$ cat config.mk
export PLATFORM = asap7
export DESIGN_NAME = alu_nibble_sequencer_flat
export DESIGN_NICKNAME = d
export VERILOG_FILES = /design/src/rtl/alu_pkg.sv /design/src/rtl/alu_nibble_sequencer_if.sv /design/src/rtl/alu_nibble_sequencer.sv /design/src/flat_wrapper.sv
export SDC_FILE = /design/constraint.sdc
export NUM_CORES = 1
export LEC_CHECK = 0
export BUFFER_PORTS_ARGS = -buffer_cell BUFx2_ASAP7_75t_R
export CAP_MARGIN = 20
export CORE_ASPECT_RATIO = 0.75
export CORE_UTILIZATION = 55
export CORNER = BC
export CTS_CLUSTER_DIAMETER = 10
export DETAILED_ROUTE_END_ITERATION = 8
export PLACE_DENSITY = 0.81
export SETUP_SLACK_MARGIN = 20.0
export SYNTH_ARGS = -nofsm -noshare
export SYNTH_HDL_FRONTEND = slang
export SYNTH_SLANG_ARGS = --single-unit
export TNS_END_PERCENT = 100
$ cat constraint.sdc
# times in ps, capacitances in fF
create_clock -name clk -period 170 [get_ports clk]
set_input_delay 8.5 -clock clk [delete_from_list [all_inputs] [get_ports clk]]
set_output_delay 8.5 -clock clk [all_outputs]
set_load 1 [all_outputs]
$ cat src/rtl/alu_pkg.sv
// Shared types and constants for the nibble-serial ALU sequencer.
package alu_pkg;

  // Width of one ALU slice.
  localparam int NIB_W = 4;

  // Sequencer control states.
  typedef enum logic [1:0] {
    IDLE = 2'd0,
    RUN  = 2'd1,
    DONE = 2'd2
  } state_t;

  // ALU function selects used by the datapath controller.
  localparam logic [3:0] OP_ADD = 4'b1001;  // M=0: A plus B plus Cin
  localparam logic [3:0] OP_DBL = 4'b1100;  // M=0: A plus A plus Cin
  localparam logic [3:0] OP_NOT = 4'b0000;  // M=1: not A

endpackage

$ cat src/rtl/alu_nibble_sequencer_if.sv
// Request/result bus between the datapath controller and the nibble sequencer.
interface alu_nibble_sequencer_if #(
  parameter int WIDTH = 16
) ();
  logic             start;
  logic             ready;
  logic [WIDTH-1:0] op_a;
  logic [WIDTH-1:0] op_b;
  logic [3:0]       op_sel;
  logic             op_mode;
  logic             op_cin;
  logic [WIDTH-1:0] res;
  logic             res_cout;
  logic             res_zero;
  logic             res_valid;
  logic             res_ready;

  // Controller side: issues requests, consumes results.
  modport master (
    output start, op_a, op_b, op_sel, op_mode, op_cin, res_ready,
    input  ready, res, res_cout, res_zero, res_valid
  );

  // Sequencer side.
  modport slave (
    input  start, op_a, op_b, op_sel, op_mode, op_cin, res_ready,
    output ready, res, res_cout, res_zero, res_valid
  );
endinterface

$ cat src/rtl/alu_nibble_sequencer.sv
// Runs a WIDTH-bit operation through an external 4-bit combinational ALU,
// one nibble per clock, LSB nibble first, rippling the carry between slices.
// WIDTH must be a multiple of 4 and at least 8.
module alu_nibble_sequencer
  import alu_pkg::*;
#(
  parameter int WIDTH = 16
) (
  input  logic                   clk,
  input  logic                   rst_n,
  alu_nibble_sequencer_if.slave  bus,
  output logic [NIB_W-1:0]       alu_a,
  output logic [NIB_W-1:0]       alu_b,
  output logic [3:0]             alu_s,
  output logic                   alu_m,
  output logic                   alu_cin,
  input  logic [NIB_W-1:0]       alu_f,
  input  logic                   alu_cout
);

  localparam int NIB   = WIDTH / NIB_W;
  localparam int IDX_W = (NIB > 1) ? $clog2(NIB) : 1;
  localparam logic [IDX_W-1:0] LAST = IDX_W'(NIB - 1);

  state_t           state;
  state_t           state_next;
  logic [IDX_W-1:0] idx;
  logic [WIDTH-1:0] a_q;
  logic [WIDTH-1:0] b_q;
  logic [3:0]       sel_q;
  logic             mode_q;
  logic             cin_q;
  logic             carry_q;
  logic [WIDTH-1:0] res_q;
  logic [WIDTH-1:0] res_next;
  logic             res_cout_q;
  logic             res_zero_q;

  logic [NIB_W-1:0] a_nib [NIB];
  logic [NIB_W-1:0] b_nib [NIB];

  // Slice the latched operands so the active nibble is a plain array lookup.
  generate
    for (genvar gi = 0; gi < NIB; gi++) begin : g_nib
      assign a_nib[gi] = a_q[gi*NIB_W +: NIB_W];
      assign b_nib[gi] = b_q[gi*NIB_W +: NIB_W];
    end
  endgenerate

  // Next-state logic for the IDLE -> RUN -> DONE sequence.
  always_comb begin
    state_next = state;
    case (state)
      IDLE:    if (bus.start)     state_next = RUN;
      RUN:     if (idx == LAST)   state_next = DONE;
      DONE:    if (bus.res_ready) state_next = IDLE;
      default:                    state_next = IDLE;
    endcase
  end

  // ALU drive: only live during RUN. In logic mode the slices are independent,
  // so the inter-slice carry is forced low whatever Cout the ALU reported.
  always_comb begin
    alu_a   = '0;
    alu_b   = '0;
    alu_s   = '0;
    alu_m   = 1'b0;
    alu_cin = 1'b0;
    if (state == RUN) begin
      alu_a = a_nib[idx];
      alu_b = b_nib[idx];
      alu_s = sel_q;
      alu_m = mode_q;
      if (idx == '0)
        alu_cin = cin_q;
      else
        alu_cin = mode_q ? 1'b0 : carry_q;
    end
  end

  // Result with the current ALU nibble merged into slot idx.
  always_comb begin
    res_next = res_q;
    for (int i = 0; i < NIB; i++) begin
      if (IDX_W'(i) == idx)
        res_next[i*NIB_W +: NIB_W] = alu_f;
    end
  end

  // State register.
  always_ff @(posedge clk or negedge rst_n) begin
    if (!rst_n)
      state <= IDLE;
    else
      state <= state_next;
  end

  // Operand latch, nibble counter, carry chain and result capture.
  always_ff @(posedge clk or negedge rst_n) begin
    if (!rst_n) begin
      idx        <= '0;
      a_q        <= '0;
      b_q        <= '0;
      sel_q      <= '0;
      mode_q     <= 1'b0;
      cin_q      <= 1'b0;
      carry_q    <= 1'b0;
      res_q      <= '0;
      res_cout_q <= 1'b0;
      res_zero_q <= 1'b0;
    end else begin
      case (state)
        IDLE: begin
          if (bus.start) begin
            a_q     <= bus.op_a;
            b_q     <= bus.op_b;
            sel_q   <= bus.op_sel;
            mode_q  <= bus.op_mode;
            cin_q   <= bus.op_cin;
            carry_q <= 1'b0;
            idx     <= '0;
            res_q   <= '0;
          end
        end
        RUN: begin
          res_q   <= res_next;
          carry_q <= alu_cout;
          if (idx == LAST) begin
            // Flags are frozen here so they stay stable through DONE and after.
            res_cout_q <= mode_q ? 1'b0 : alu_cout;
            res_zero_q <= (res_next == '0);
          end else begin
            idx <= idx + 1'b1;
          end
        end
        default: ;
      endcase
    end
  end

  assign bus.ready     = (state == IDLE);
  assign bus.res_valid = (state == DONE);
  assign bus.res       = res_q;
  assign bus.res_cout  = res_cout_q;
  assign bus.res_zero  = res_zero_q;

endmodule

$ cat src/flat_wrapper.sv
// flat-port wrapper written by rule: the top's interface ports become plain ports
module alu_nibble_sequencer_flat import alu_pkg::*;
#(
  parameter int WIDTH = 16
)
  (clk, rst_n, alu_a, alu_b, alu_s, alu_m, alu_cin, alu_f, alu_cout, bus_start, bus_op_a, bus_op_b, bus_op_sel, bus_op_mode, bus_op_cin, bus_res_ready, bus_ready, bus_res, bus_res_cout, bus_res_zero, bus_res_valid);
  alu_nibble_sequencer_if #(.WIDTH(WIDTH)) bus_i ();
  input  logic clk;
  input  logic rst_n;
  output logic [NIB_W-1:0] alu_a;
  output logic [NIB_W-1:0] alu_b;
  output logic [3:0] alu_s;
  output logic alu_m;
  output logic alu_cin;
  input  logic [NIB_W-1:0] alu_f;
  input  logic alu_cout;
  input wire logic [$bits(bus_i.start)-1:0] bus_start;
  input wire logic [$bits(bus_i.op_a)-1:0] bus_op_a;
  input wire logic [$bits(bus_i.op_b)-1:0] bus_op_b;
  input wire logic [$bits(bus_i.op_sel)-1:0] bus_op_sel;
  input wire logic [$bits(bus_i.op_mode)-1:0] bus_op_mode;
  input wire logic [$bits(bus_i.op_cin)-1:0] bus_op_cin;
  input wire logic [$bits(bus_i.res_ready)-1:0] bus_res_ready;
  output wire logic [$bits(bus_i.ready)-1:0] bus_ready;
  output wire logic [$bits(bus_i.res)-1:0] bus_res;
  output wire logic [$bits(bus_i.res_cout)-1:0] bus_res_cout;
  output wire logic [$bits(bus_i.res_zero)-1:0] bus_res_zero;
  output wire logic [$bits(bus_i.res_valid)-1:0] bus_res_valid;
  assign bus_i.start = bus_start;
  assign bus_i.op_a = bus_op_a;
  assign bus_i.op_b = bus_op_b;
  assign bus_i.op_sel = bus_op_sel;
  assign bus_i.op_mode = bus_op_mode;
  assign bus_i.op_cin = bus_op_cin;
  assign bus_i.res_ready = bus_res_ready;
  assign bus_ready = bus_i.ready;
  assign bus_res = bus_i.res;
  assign bus_res_cout = bus_i.res_cout;
  assign bus_res_zero = bus_i.res_zero;
  assign bus_res_valid = bus_i.res_valid;
  alu_nibble_sequencer #(.WIDTH(WIDTH)) u_core (.clk(clk), .rst_n(rst_n), .bus(bus_i), .alu_a(alu_a), .alu_b(alu_b), .alu_s(alu_s), .alu_m(alu_m), .alu_cin(alu_cin), .alu_f(alu_f), .alu_cout(alu_cout));
endmodule
==> flow_summary_export.csv, run 1 <==
group,metric,value,unit
logic_synthesis,yosysMostFrequentCell,"DFFASRHQNx1",
timing,hold_viol_final,0,
cells_and_area,layout-drive-gt1-share,57.81,%
logic_synthesis,async_flop_share,100.0,%
clocking,max-clock-path-buffers,2,
route,wl_m3,854,um
pwr,irDropWorstVdd,25640,uV
cells_and_area,final_core_util,91.54,%
cells_and_area,antenna_cells,0,
job,drv_cap,0,
cells_and_area,nFillCells,230,
timing,fin_crit_sh,119.5,%
setup_path,crit_family,"buffers and inverters",
clocking,clk_pin_slew,24,ps
cells_and_area,final-seq-area,23.12,um^2
global_route,grt_overflow,0,
route,vias,4949,
logic_synthesis,ys.warnings.count,1,
route,dr.pass1.iters,4,
route,avgViaCountPerCell,7.090,
route,maxUsedRoutingLayer,"M6",
placement,gp_routability_congestion,0.5966,
timing,rsz0062_at_grt,"true",
floorplan,rows,29,
global_route,grt.total_usage,14.31,%
clocking,cts_max_level,3,
timing,holdWs,4.052,ps
global_route,grt_max_degree,27,
global_route,grt_pass1_vias,4459,
timing,timing.fmax,4921,MHz
route,routed_wirelength,1665,um
route,ant_nets,0,
clocking,cts.sinks,61,
run_status,outcome,"complete, but fails checks",
setup_path,critPathLaunch,"u_core.idx[1]",
setup_path,crit_path_max_fanout,5,
setup_path,critPathBufInv,4,
placement,dp_hpwl,767.3,um
route,drc,0,
setup_path,cpMostUsedCell,"BUFx6f",
clocking,clkLatencyLatePin,46,ps
floorplan,dieArea,125.6,um^2
timing,slew_headroom,71.87,%
logic_synthesis,syn_area_per_cell,0.1443,um^2
hold_path,hp-start,"alu_cout",
setup_path,worstSetupPathType,"reg -> out",
logic_synthesis,yosys-top-cells-count,"DFFASRHQNx1 (61), AO21x1 (48), NOR2x1 (47), INVx1 (43), AO32x1 (21)",
pwr,finalPower,4115,uW
timing,period_minus_slack,203.2,ps
timing,slew_violations,0,
route,m2_length,459,um
floorplan,die_h,9.960,um
floorplan,io_pins,81,
timing,fin_ws,-33.21,ps
setup_path,critPathArrivalTime,195,ps
cells_and_area,multi_input_area,21.78,um^2
setup_path,slowest_stage,"DFFASRHQNx1",
logic_synthesis,ys_seq_area_share,49.76,%
logic_synthesis,ys_seq_elements,61,
floorplan,die_w,12.61,um
logic_synthesis,yosys.area.top_type_share,49.76,%
logic_synthesis,synth_ff_type,"DFFASRHQNx1",
setup_path,crit_path_end_kind,"output pin",
route,wire_per_inst,2.385,um
placement,numPortBuffers,80,
cells_and_area,fin_nets,684,
run_status,violations,"negative setup slack",
setup_path,slowest_delay,46,ps
floorplan,core_area,82.87,um^2
pwr,powerDensity,54240,nW/um^2
clocking,cts_tree,"built",
setup_path,cp-start-kind,"register",
setup_path,worstReg2RegStart,"u_core.idx[0]",
logic_synthesis,netlist-cell-type-count,30,
logic_synthesis,synth_top_area_cell,"DFFASRHQNx1",
clocking,numCtsBuffers,9,
route,wl_m4,274,um
clocking,cts_root_buf,"BUFx2",
global_route,grt_pass1_wl,2259,um
floorplan,start_util,56.07,%
route,drt-initial-drc-count,118,
pwr,p_leak,0.04098,uW
placement,dpl-instance-area,56.44,um^2
setup_path,worstPathRequired,162,ps
cells_and_area,final_cell_area,75.86,um^2
timing,tightest_slew,90.01,ps
timing,setup_violations,61,
timing,clock_skew,4.000,ps
hold_path,hp-class,"in -> reg",
logic_synthesis,netlist_instances,322,
logic_synthesis,syn_area,46.47,um^2
setup_path,cp_cell_sequence,"BUFx6f, BUFx6f, NAND2x2, BUFx6f, AND3x1, OA21x2, BUFx3",
placement,pre_cts_ws,3.050,ps
cells_and_area,syn2layout_area_growth,63.26,%
logic_synthesis,synthTopCellsByArea,"DFFASRHQNx1 (50%), AO21x1 (9.0%), NOR2x1 (8.8%)",
==> stage by stage <==
step                      instances  setup TNS (ps)
after floorplan                 382               0
after global placement          517               0
after detailed placement        517               0
after CTS                       672          -351.6
after global routing            698          -756.4
final                           698          -616.3
==> state kept, by name, indices dropped and copies added, names as in the netlist <==
register	flops
u_core.idx	2
u_core.carry_q	1
u_core.a_q	16
u_core.cin_q	1
u_core.bus.res_cout	1
u_core.bus.res	16
u_core.b_q	16
u_core.sel_q	4
u_core.state	2
u_core.mode_q	1
u_core.bus.res_zero	1
==> cell families (layout without fill, tap and decap cells) <==
group / after synthesis / after routing / synth area share (%)
flops: 61 / 61 / 49.76
other cells: 1 / 61 / 0.09413
simple gates: 90 / 92 / 17.79
compound gates: 103 / 103 / 22.72
buf+inv: 67 / 323 / 9.633
==> area by class of cell <==
cell class / instances / share of cell area, %
inverter: 46 / 2.825
tap: 58 / 2.229
timing repair buffer: 263 / 30.19
sequential: 61 / 30.48
multi-input combinational: 195 / 28.71
tie: 61 / 3.517
clock buffer: 14 / 2.037
==> worst reg2reg max path, stage delays in order (launching register included) <==
cell and delay (ps):
DFFASRHQNx1 45, BUFx6f 18, BUFx6f 14, BUFx6f 17, AND2x4 20, AND3x1 20
OR3x1 13, AND4x1 22, AO32x2 21
==> layout by cell type, fill, tap and decap left out, drive strengths merged, types with 2 or more instances in the layout <==
| master | instances |
|---|---|
| AND3 | 11 |
| NOR2 | 48 |
| BUF | 277 |
| AO32 | 22 |
| AO21 | 49 |
| NAND2 | 18 |
| AND4 | 3 |
| OR3 | 2 |
| INV | 46 |
| TIEHI | 61 |
| DFFASRHQN | 61 |
| OA211 | 18 |
| OA21 | 10 |
| AND2 | 9 |
==> power by group <==
group          leakage, uW  internal [uW]  switching (uW)
Combinational       0.0330           1420            1140
Sequential         0.00682            863             290
Clock              0.00120            209             196
Total               0.0410           2490            1620
==> layer usage <==
metal / global-route usage [%] / up-vias
M6: 0 / 0
M1: - / 1659
M4: 5.266 / 95
M3: 30.50 / 659
M7: 0 / -
M2: 29.97 / 2534
M5: 4.047 / 2
==> timing repair <==
action / 4_1_cts / 5_1_grt
gates cloned: 10 / 1
hold endpoints to repair: 82 / 19
pin swaps: 7 / 9
hold buffers: 113 / 19
setup buffers: 18 / 6
setup endpoints to repair: 72 / 74
resized for setup: 78 / 24
==> final timing paths <==
kind                                  endpoint  slack [ps]  cells past startpoint
min                             u_core.carry_q           4                      4
min in group asynchronous        u_core.b_q[8]           9                      5
min reg2reg                 u_core.bus.res[14]          47                      2
max                                    alu_cin         -33                      7
max in group asynchronous   u_core.bus.res[14]         116                      5
max reg2reg                u_core.bus.res_zero         -31                      8
Note: power is estimated with default switching activity, not from simulation.
==> run 2: changes to the inputs <==
--- a/config.mk
+++ b/config.mk
@@ -12,6 +12,7 @@
 export CORNER = BC
 export CTS_CLUSTER_DIAMETER = 10
 export DETAILED_ROUTE_END_ITERATION = 8
+export MAX_ROUTING_LAYER = M5
 export PLACE_DENSITY = 0.81
 export SETUP_SLACK_MARGIN = 20.0
 export SYNTH_ARGS = -nofsm -noshare
==> run 2 against run 1 <==
The flow still finishes with violations (negative setup slack). Clock power about the same. Power decreased by 0.49%. Sequential power about the same. First-iteration DRC count grew 36%. Largest power group unchanged.
==> flow_summary_export.csv, run 2 (same netlist as run 1, synthesis figures left out) <==
group,metric,value,unit
run_status,outcome,"complete, but fails checks",
run_status,violations,"negative setup slack",
floorplan,io_pins,81,
setup_path,critPathArrivalTime,196,ps
placement,numPortBuffers,80,
hold_path,hp-start,"alu_f[3]",
timing,slew_headroom,73.32,%
timing,slew_violations,0,
setup_path,worst-r2r-cell-count,8,
setup_path,worstReg2RegStart,"u_core.idx[0]",
setup_path,worstPathRequired,162,ps
setup_path,crit_path_max_fanout,3,
hold_path,whs_endpoint,"u_core.bus.res[15]",
cells_and_area,syn2layout_area_growth,62.66,%
global_route,grt_pass1_vias,4394,
route,wl_m3,864,um
cells_and_area,fin_nets,681,
clocking,clkLatencyLatePin,46,ps
floorplan,dieArea,125.6,um^2
setup_path,rrSetupSlack,-31,ps
floorplan,start_util,56.07,%
clocking,cts.sinks,61,
cells_and_area,final_core_util,91.20,%
timing,holdWs,5.664,ps
timing,fin_ws,-34.96,ps
clocking,max-clock-path-buffers,2,
timing,tightest_slew,85.38,ps
timing,rsz0062_at_grt,"true",
route,m2_length,461,um
floorplan,rows,29,
placement,dp_hpwl,772.5,um
setup_path,cp-start-kind,"register",
placement,gp_routability_congestion,0.6084,
timing,fin_crit_sh,120.6,%
global_route,grt_max_degree,27,
pwr,irDropWorstVdd,25970,uV
floorplan,die_h,9.960,um
clocking,clk_pin_slew,24,ps
setup_path,r2r-end,"u_core.bus.res_zero",
cells_and_area,antenna_cells,0,
route,wire_per_inst,2.363,um
cells_and_area,layout_common_cells,"BUFx2 (210), DFFASRHQNx1 (61), TIEHIx1 (61), AO21x1 (44), INVx1 (41)",
setup_path,worstSetupPathType,"reg -> out",
timing,clock_skew,3.514,ps
route,wl_m4,237,um
pwr,powerDensity,54170,nW/um^2
clocking,cts_root_buf,"BUFx2",
route,routed_wirelength,1647,um
timing,period_minus_slack,205.0,ps
global_route,grt_overflow,0,
hold_path,worstHoldPathCells,4,
floorplan,die_w,12.61,um
job,drv_cap,0,
setup_path,crit_path_end_kind,"output pin",
route,ant_nets,0,
timing,setup_violations,39,
route,drc,0,
route,vias,4867,
global_route,grt.total_usage,18.76,%
timing,hold_viol_final,0,
timing,timing.fmax,4879,MHz
floorplan,core_area,82.87,um^2
route,dr.pass1.iters,4,
pwr,p_leak,0.04089,uW
clocking,numCtsBuffers,9,
clocking,cts_tree,"built",
cells_and_area,layout-drive-gt1-share,57.59,%
clocking,cts_max_level,3,
global_route,grt_pass1_wl,2272,um
hold_path,hp-class,"in -> reg",
cells_and_area,final_common_cell,"BUFx2",
route,avgViaCountPerCell,6.983,
route,drt-initial-drc-count,161,
-- run 2: cell count changes in the layout (fill, tap and decap cells not counted), moves of 2 or more --
cell / previous run / this run
NOR2x2: 38 / 35
BUFx3: 25 / 27
BUFx6f: 20 / 22
BUFx2: 214 / 210
INVx4: 0 / 2
NOR2x1: 10 / 13
-- run 2: layer usage --
layer / part of all wire (%) / track usage (%)
M7: 0 / -
M6: 0 / -
M5: 5.1 / 4.548
M4: 14 / 4.768
M3: 52 / 31.24
M2: 28 / 29.64
-- run 2: how the worst max path moves through the flow --
| stage | endpoint | slack [ps] | start | cells after the start |
|---|---|---|---|---|
| 2_1_floorplan | u_core.bus.res_zero | 10 | u_core.idx[1] | 6 |
| 3_3_place_gp | alu_a[1] | 8 | u_core.idx[0] | 6 |
| 3_5_place_dp | u_core.bus.res_zero | 5 | u_core.idx[1] | 6 |
| 4_1_cts | alu_a[1] | -30 | u_core.idx[0] | 6 |
| 5_1_grt | alu_cin | -41 | u_core.idx[0] | 7 |
| 6_report | alu_cin | -35 | u_core.idx[0] | 7 |
-- run 2: area by class of cell --
class                      instances  area, um^2
clock buffer                      14       1.443
clock inverter                     2      0.1604
sequential                        61       23.12
timing repair buffer             260       22.64
fill                             236       7.290
inverter                          46       2.172
multi-input combinational        195       21.68
tie                               61       2.668
tap                               58       1.691
-- run 2: where the power goes --
| part | switching (uW) | internal [uW] |
|---|---|---|
| Sequential | 282 | 862 |
| Clock | 210 | 197 |
| Combinational | 1130 | 1410 |
| Total | 1620 | 2470 |
-- run 2: critical path: stages (launching register included) --
cell and delay (ps):
DFFASRHQNx1 47, BUFx6f 18, BUFx6f 14, NAND2x2 8
BUFx6f 14, AND3x1 19, OA21x2 17, BUFx3 12
-- run 2: metrics by stage --
step	worst slack [ps]	power [uW]	TNS, ps	cell area (um^2)	cells
6_report	-34.96	4094	-538.6	75.58	697
5_1_grt	-41.29	4161	-619.7	75.58	697
4_1_cts	-29.94	3796	-368.6	72.67	673
3_5_place_dp	5.212	2855	0	56.53	518
3_3_place_gp	7.870	2829	0	56.53	518
2_1_floorplan	10.22	2539	0	49.50	382
-- run 2: what timing repair did --
item                                   in CTS  in global routing
gates cloned                                9                  0
hold buffers                              113                 19
resized for setup                          92                 21
pin swaps                                  10                 13
setup buffers                              17                  5
setup endpoints to repair                  72                 74
endpoints found under the hold margin      82                 19
==> run 3: changes to the inputs <==
--- a/config.mk
+++ b/config.mk
@@ -7,8 +7,10 @@
 export LEC_CHECK = 0
 export BUFFER_PORTS_ARGS = -buffer_cell BUFx2_ASAP7_75t_R
 export CAP_MARGIN = 20
+export CELL_PAD_IN_SITES_DETAIL_PLACEMENT = 1
+export CELL_PAD_IN_SITES_GLOBAL_PLACEMENT = 1
 export CORE_ASPECT_RATIO = 0.75
-export CORE_UTILIZATION = 55
+export CORE_UTILIZATION = 44
 export CORNER = BC
 export CTS_CLUSTER_DIAMETER = 10
 export DETAILED_ROUTE_END_ITERATION = 8
==> run 3 against run 2 <==
The run still ends with negative setup slack unresolved. Flip-flop and latch count unchanged. Utilization fell by 16 points. Power increased by 6.9%. Combinational power is 7% higher. Critical endpoint is now alu_a[1]. Largest cell class is now buffers. Largest power group unchanged.
==> flow_summary_export.csv, run 3 (same netlist as run 1, synthesis figures left out) <==
group,metric,value,unit
floorplan,dieArea,151.1,um^2
pwr,p_switching,1754,uW
global_route,grt_overflow,0,
pwr,powerDensity,56770,nW/um^2
timing,timing.fmax,4718,MHz
cells_and_area,syn2layout_area_growth,65.89,%
setup_path,crit_path_end_kind,"output pin",
timing,fin_ws,-41.97,ps
timing,period_minus_slack,212.0,ps
clocking,numCtsBuffers,9,
timing,hold_viol_final,0,
placement,gp_routability_congestion,0.6523,
route,vias,5115,
floorplan,rows,32,
setup_path,critPathArrivalTime,203,ps
run_status,violations,"negative setup slack",
setup_path,cp-start-kind,"register",
route,wire_per_inst,3.000,um
route,drc,0,
setup_path,r2r-end,"u_core.bus.res_zero",
timing,fin_crit_sh,124.7,%
floorplan,io_pins,81,
cells_and_area,nFillCells,849,
clocking,cts.sinks,61,
clocking,clkLatencyLatePin,48,ps
global_route,grt_pass1_wl,2440,um
route,avgViaCountPerCell,7.214,
pwr,p_leak,0.04226,uW
placement,dp_hpwl,826.1,um
timing,tightest_slew,85.15,ps
route,routed_wirelength,2127,um
clocking,cts_tree,"built",
pwr,p_comb_share,62.0,%
clocking,clk_pin_slew,15,ps
floorplan,die_h,10.90,um
hold_path,hp-start,"alu_f[3]",
route,drt-initial-drc-count,152,
setup_path,rrSetupSlack,-33,ps
global_route,grt_pass1_vias,4329,
placement,numPortBuffers,80,
setup_path,worstSetupPathType,"reg -> out",
timing,clock_skew,3.418,ps
setup_path,critPathLaunch,"u_core.idx[0]",
pwr,p_int,2623,uW
setup_path,crit_path_max_fanout,20,
setup_path,worst-r2r-cell-count,8,
global_route,grt_max_degree,39,
timing,holdWs,6.811,ps
pwr,swShare,40.07,%
setup_path,worstPathRequired,162,ps
global_route,grt.total_usage,16.90,%
cells_and_area,layout-drive-gt1-share,58.60,%
timing,setup_violations,45,
placement,dp.cells,523,
cells_and_area,fin_nets,687,
clocking,cts_max_level,3,
route,ant_nets,0,
route,dr.pass1.iters,4,
pwr,clockPowerShare,11.2,%
cells_and_area,stdcell_count,709,
clocking,max-clock-path-buffers,2,
timing,slew_headroom,73.39,%
floorplan,core_area,102.2,um^2
cells_and_area,final_common_cell,"BUFx2",
timing,slew_violations,0,
run_status,outcome,"complete, but fails checks",
hold_path,whs_endpoint,"u_core.bus.res[3]",
hold_path,hp-class,"in -> reg",
cells_and_area,layout_common_cells,"BUFx2 (202), DFFASRHQNx1 (61), TIEHIx1 (61), AO21x1 (44), INVx1 (41)",
floorplan,die_w,13.87,um
pwr,irDropWorstVdd,14810,uV
floorplan,start_util,45.48,%
pwr,p_seq_share,26.8,%
job,drv_cap,0,
cells_and_area,antenna_cells,0,
clocking,cts_root_buf,"BUFx4",
timing,rsz0062_at_grt,"true",
hold_path,worstHoldPathCells,4,
setup_path,worstReg2RegStart,"u_core.idx[0]",
run 3: cell types whose count changed in the layout (fill, tap and decap cells not counted), moves of 2 or more:
| cell | delta |
|---|---|
| INVx4 | -2 |
| BUFx4 | +9 |
| BUFx2 | -8 |
| BUFx6f | +3 |
| NOR2x2 | +4 |
| NOR2x1 | -4 |
run 3: timing repair:
action,4_1_cts,5_1_grt
gates resized for setup,64,66
hold buffers,113,20
endpoints found under the hold margin,80,28
setup buffers,19,8
gates cloned,2,8
endpoints found under the setup margin,46,74
pin swaps,22,20
run 3: critical path, stage by stage, from the launching register on:
cell and delay, ps:
DFFASRHQNx1 49, BUFx5 30, NAND2x1 12, OA211x2 29
OA21x2 18, BUFx2 14
run 3: cell type report:
class	count	area (um^2)	share of cell area, %
multi-input cells	194	21.71	28.16
well taps	64	1.866	2.421
tie cells	61	2.668	3.461
flip-flops and latches	61	23.12	30.00
inverters	46	2.187	2.837
clock buffers	14	1.808	2.345
clock inverters	2	0.1458	0.1891
repair buffers	267	23.58	30.58
run 3: metal layers:
layer | track usage (%) | up-vias | wire length (um)
M7 | - | - | 0
M6 | - | 0 | 0
M5 | 3.659 | 0 | 73
M4 | 4.297 | 80 | 286
M3 | 26.91 | 591 | 1099
M2 | 28.43 | 2779 | 667
M1 | - | 1665 | -
run 3: power groups by stage:
stage,combinational [uW],sequential [uW],clock (uW)
6_report,2710,1170,490
5_1_grt,2760,1180,500
4_1_cts,2210,1080,476
3_5_place_dp,1780,1090,0
3_3_place_gp,1760,1080,0
2_1_floorplan,1490,1050,0
run 3: worst max-delay path by stage:
stage | to | slack [ps] | cells after the start
2_1_floorplan | u_core.bus.res_zero | 10 | 6
3_3_place_gp | u_core.bus.res_zero | 3 | 6
3_5_place_dp | u_core.bus.res_zero | 0.2 | 6
4_1_cts | alu_a[1] | -32 | 5
5_1_grt | alu_a[1] | -44 | 5
6_report | alu_a[1] | -42 | 5
run 3: through the flow:
stage	TNS [ps]	total power (uW)	setup slack (ps)	instance area, um^2	util, %
floorplan	0	2539	10.22	49.50	-
global placement	0	2847	2.868	56.44	55.24
detailed placement	0	2869	0.2067	56.44	55.24
CTS	-391.1	3759	-31.73	70.60	69.09
global route	-733.3	4434	-43.71	77.08	75.44
finish	-658.3	4376	-41.97	77.08	75.44
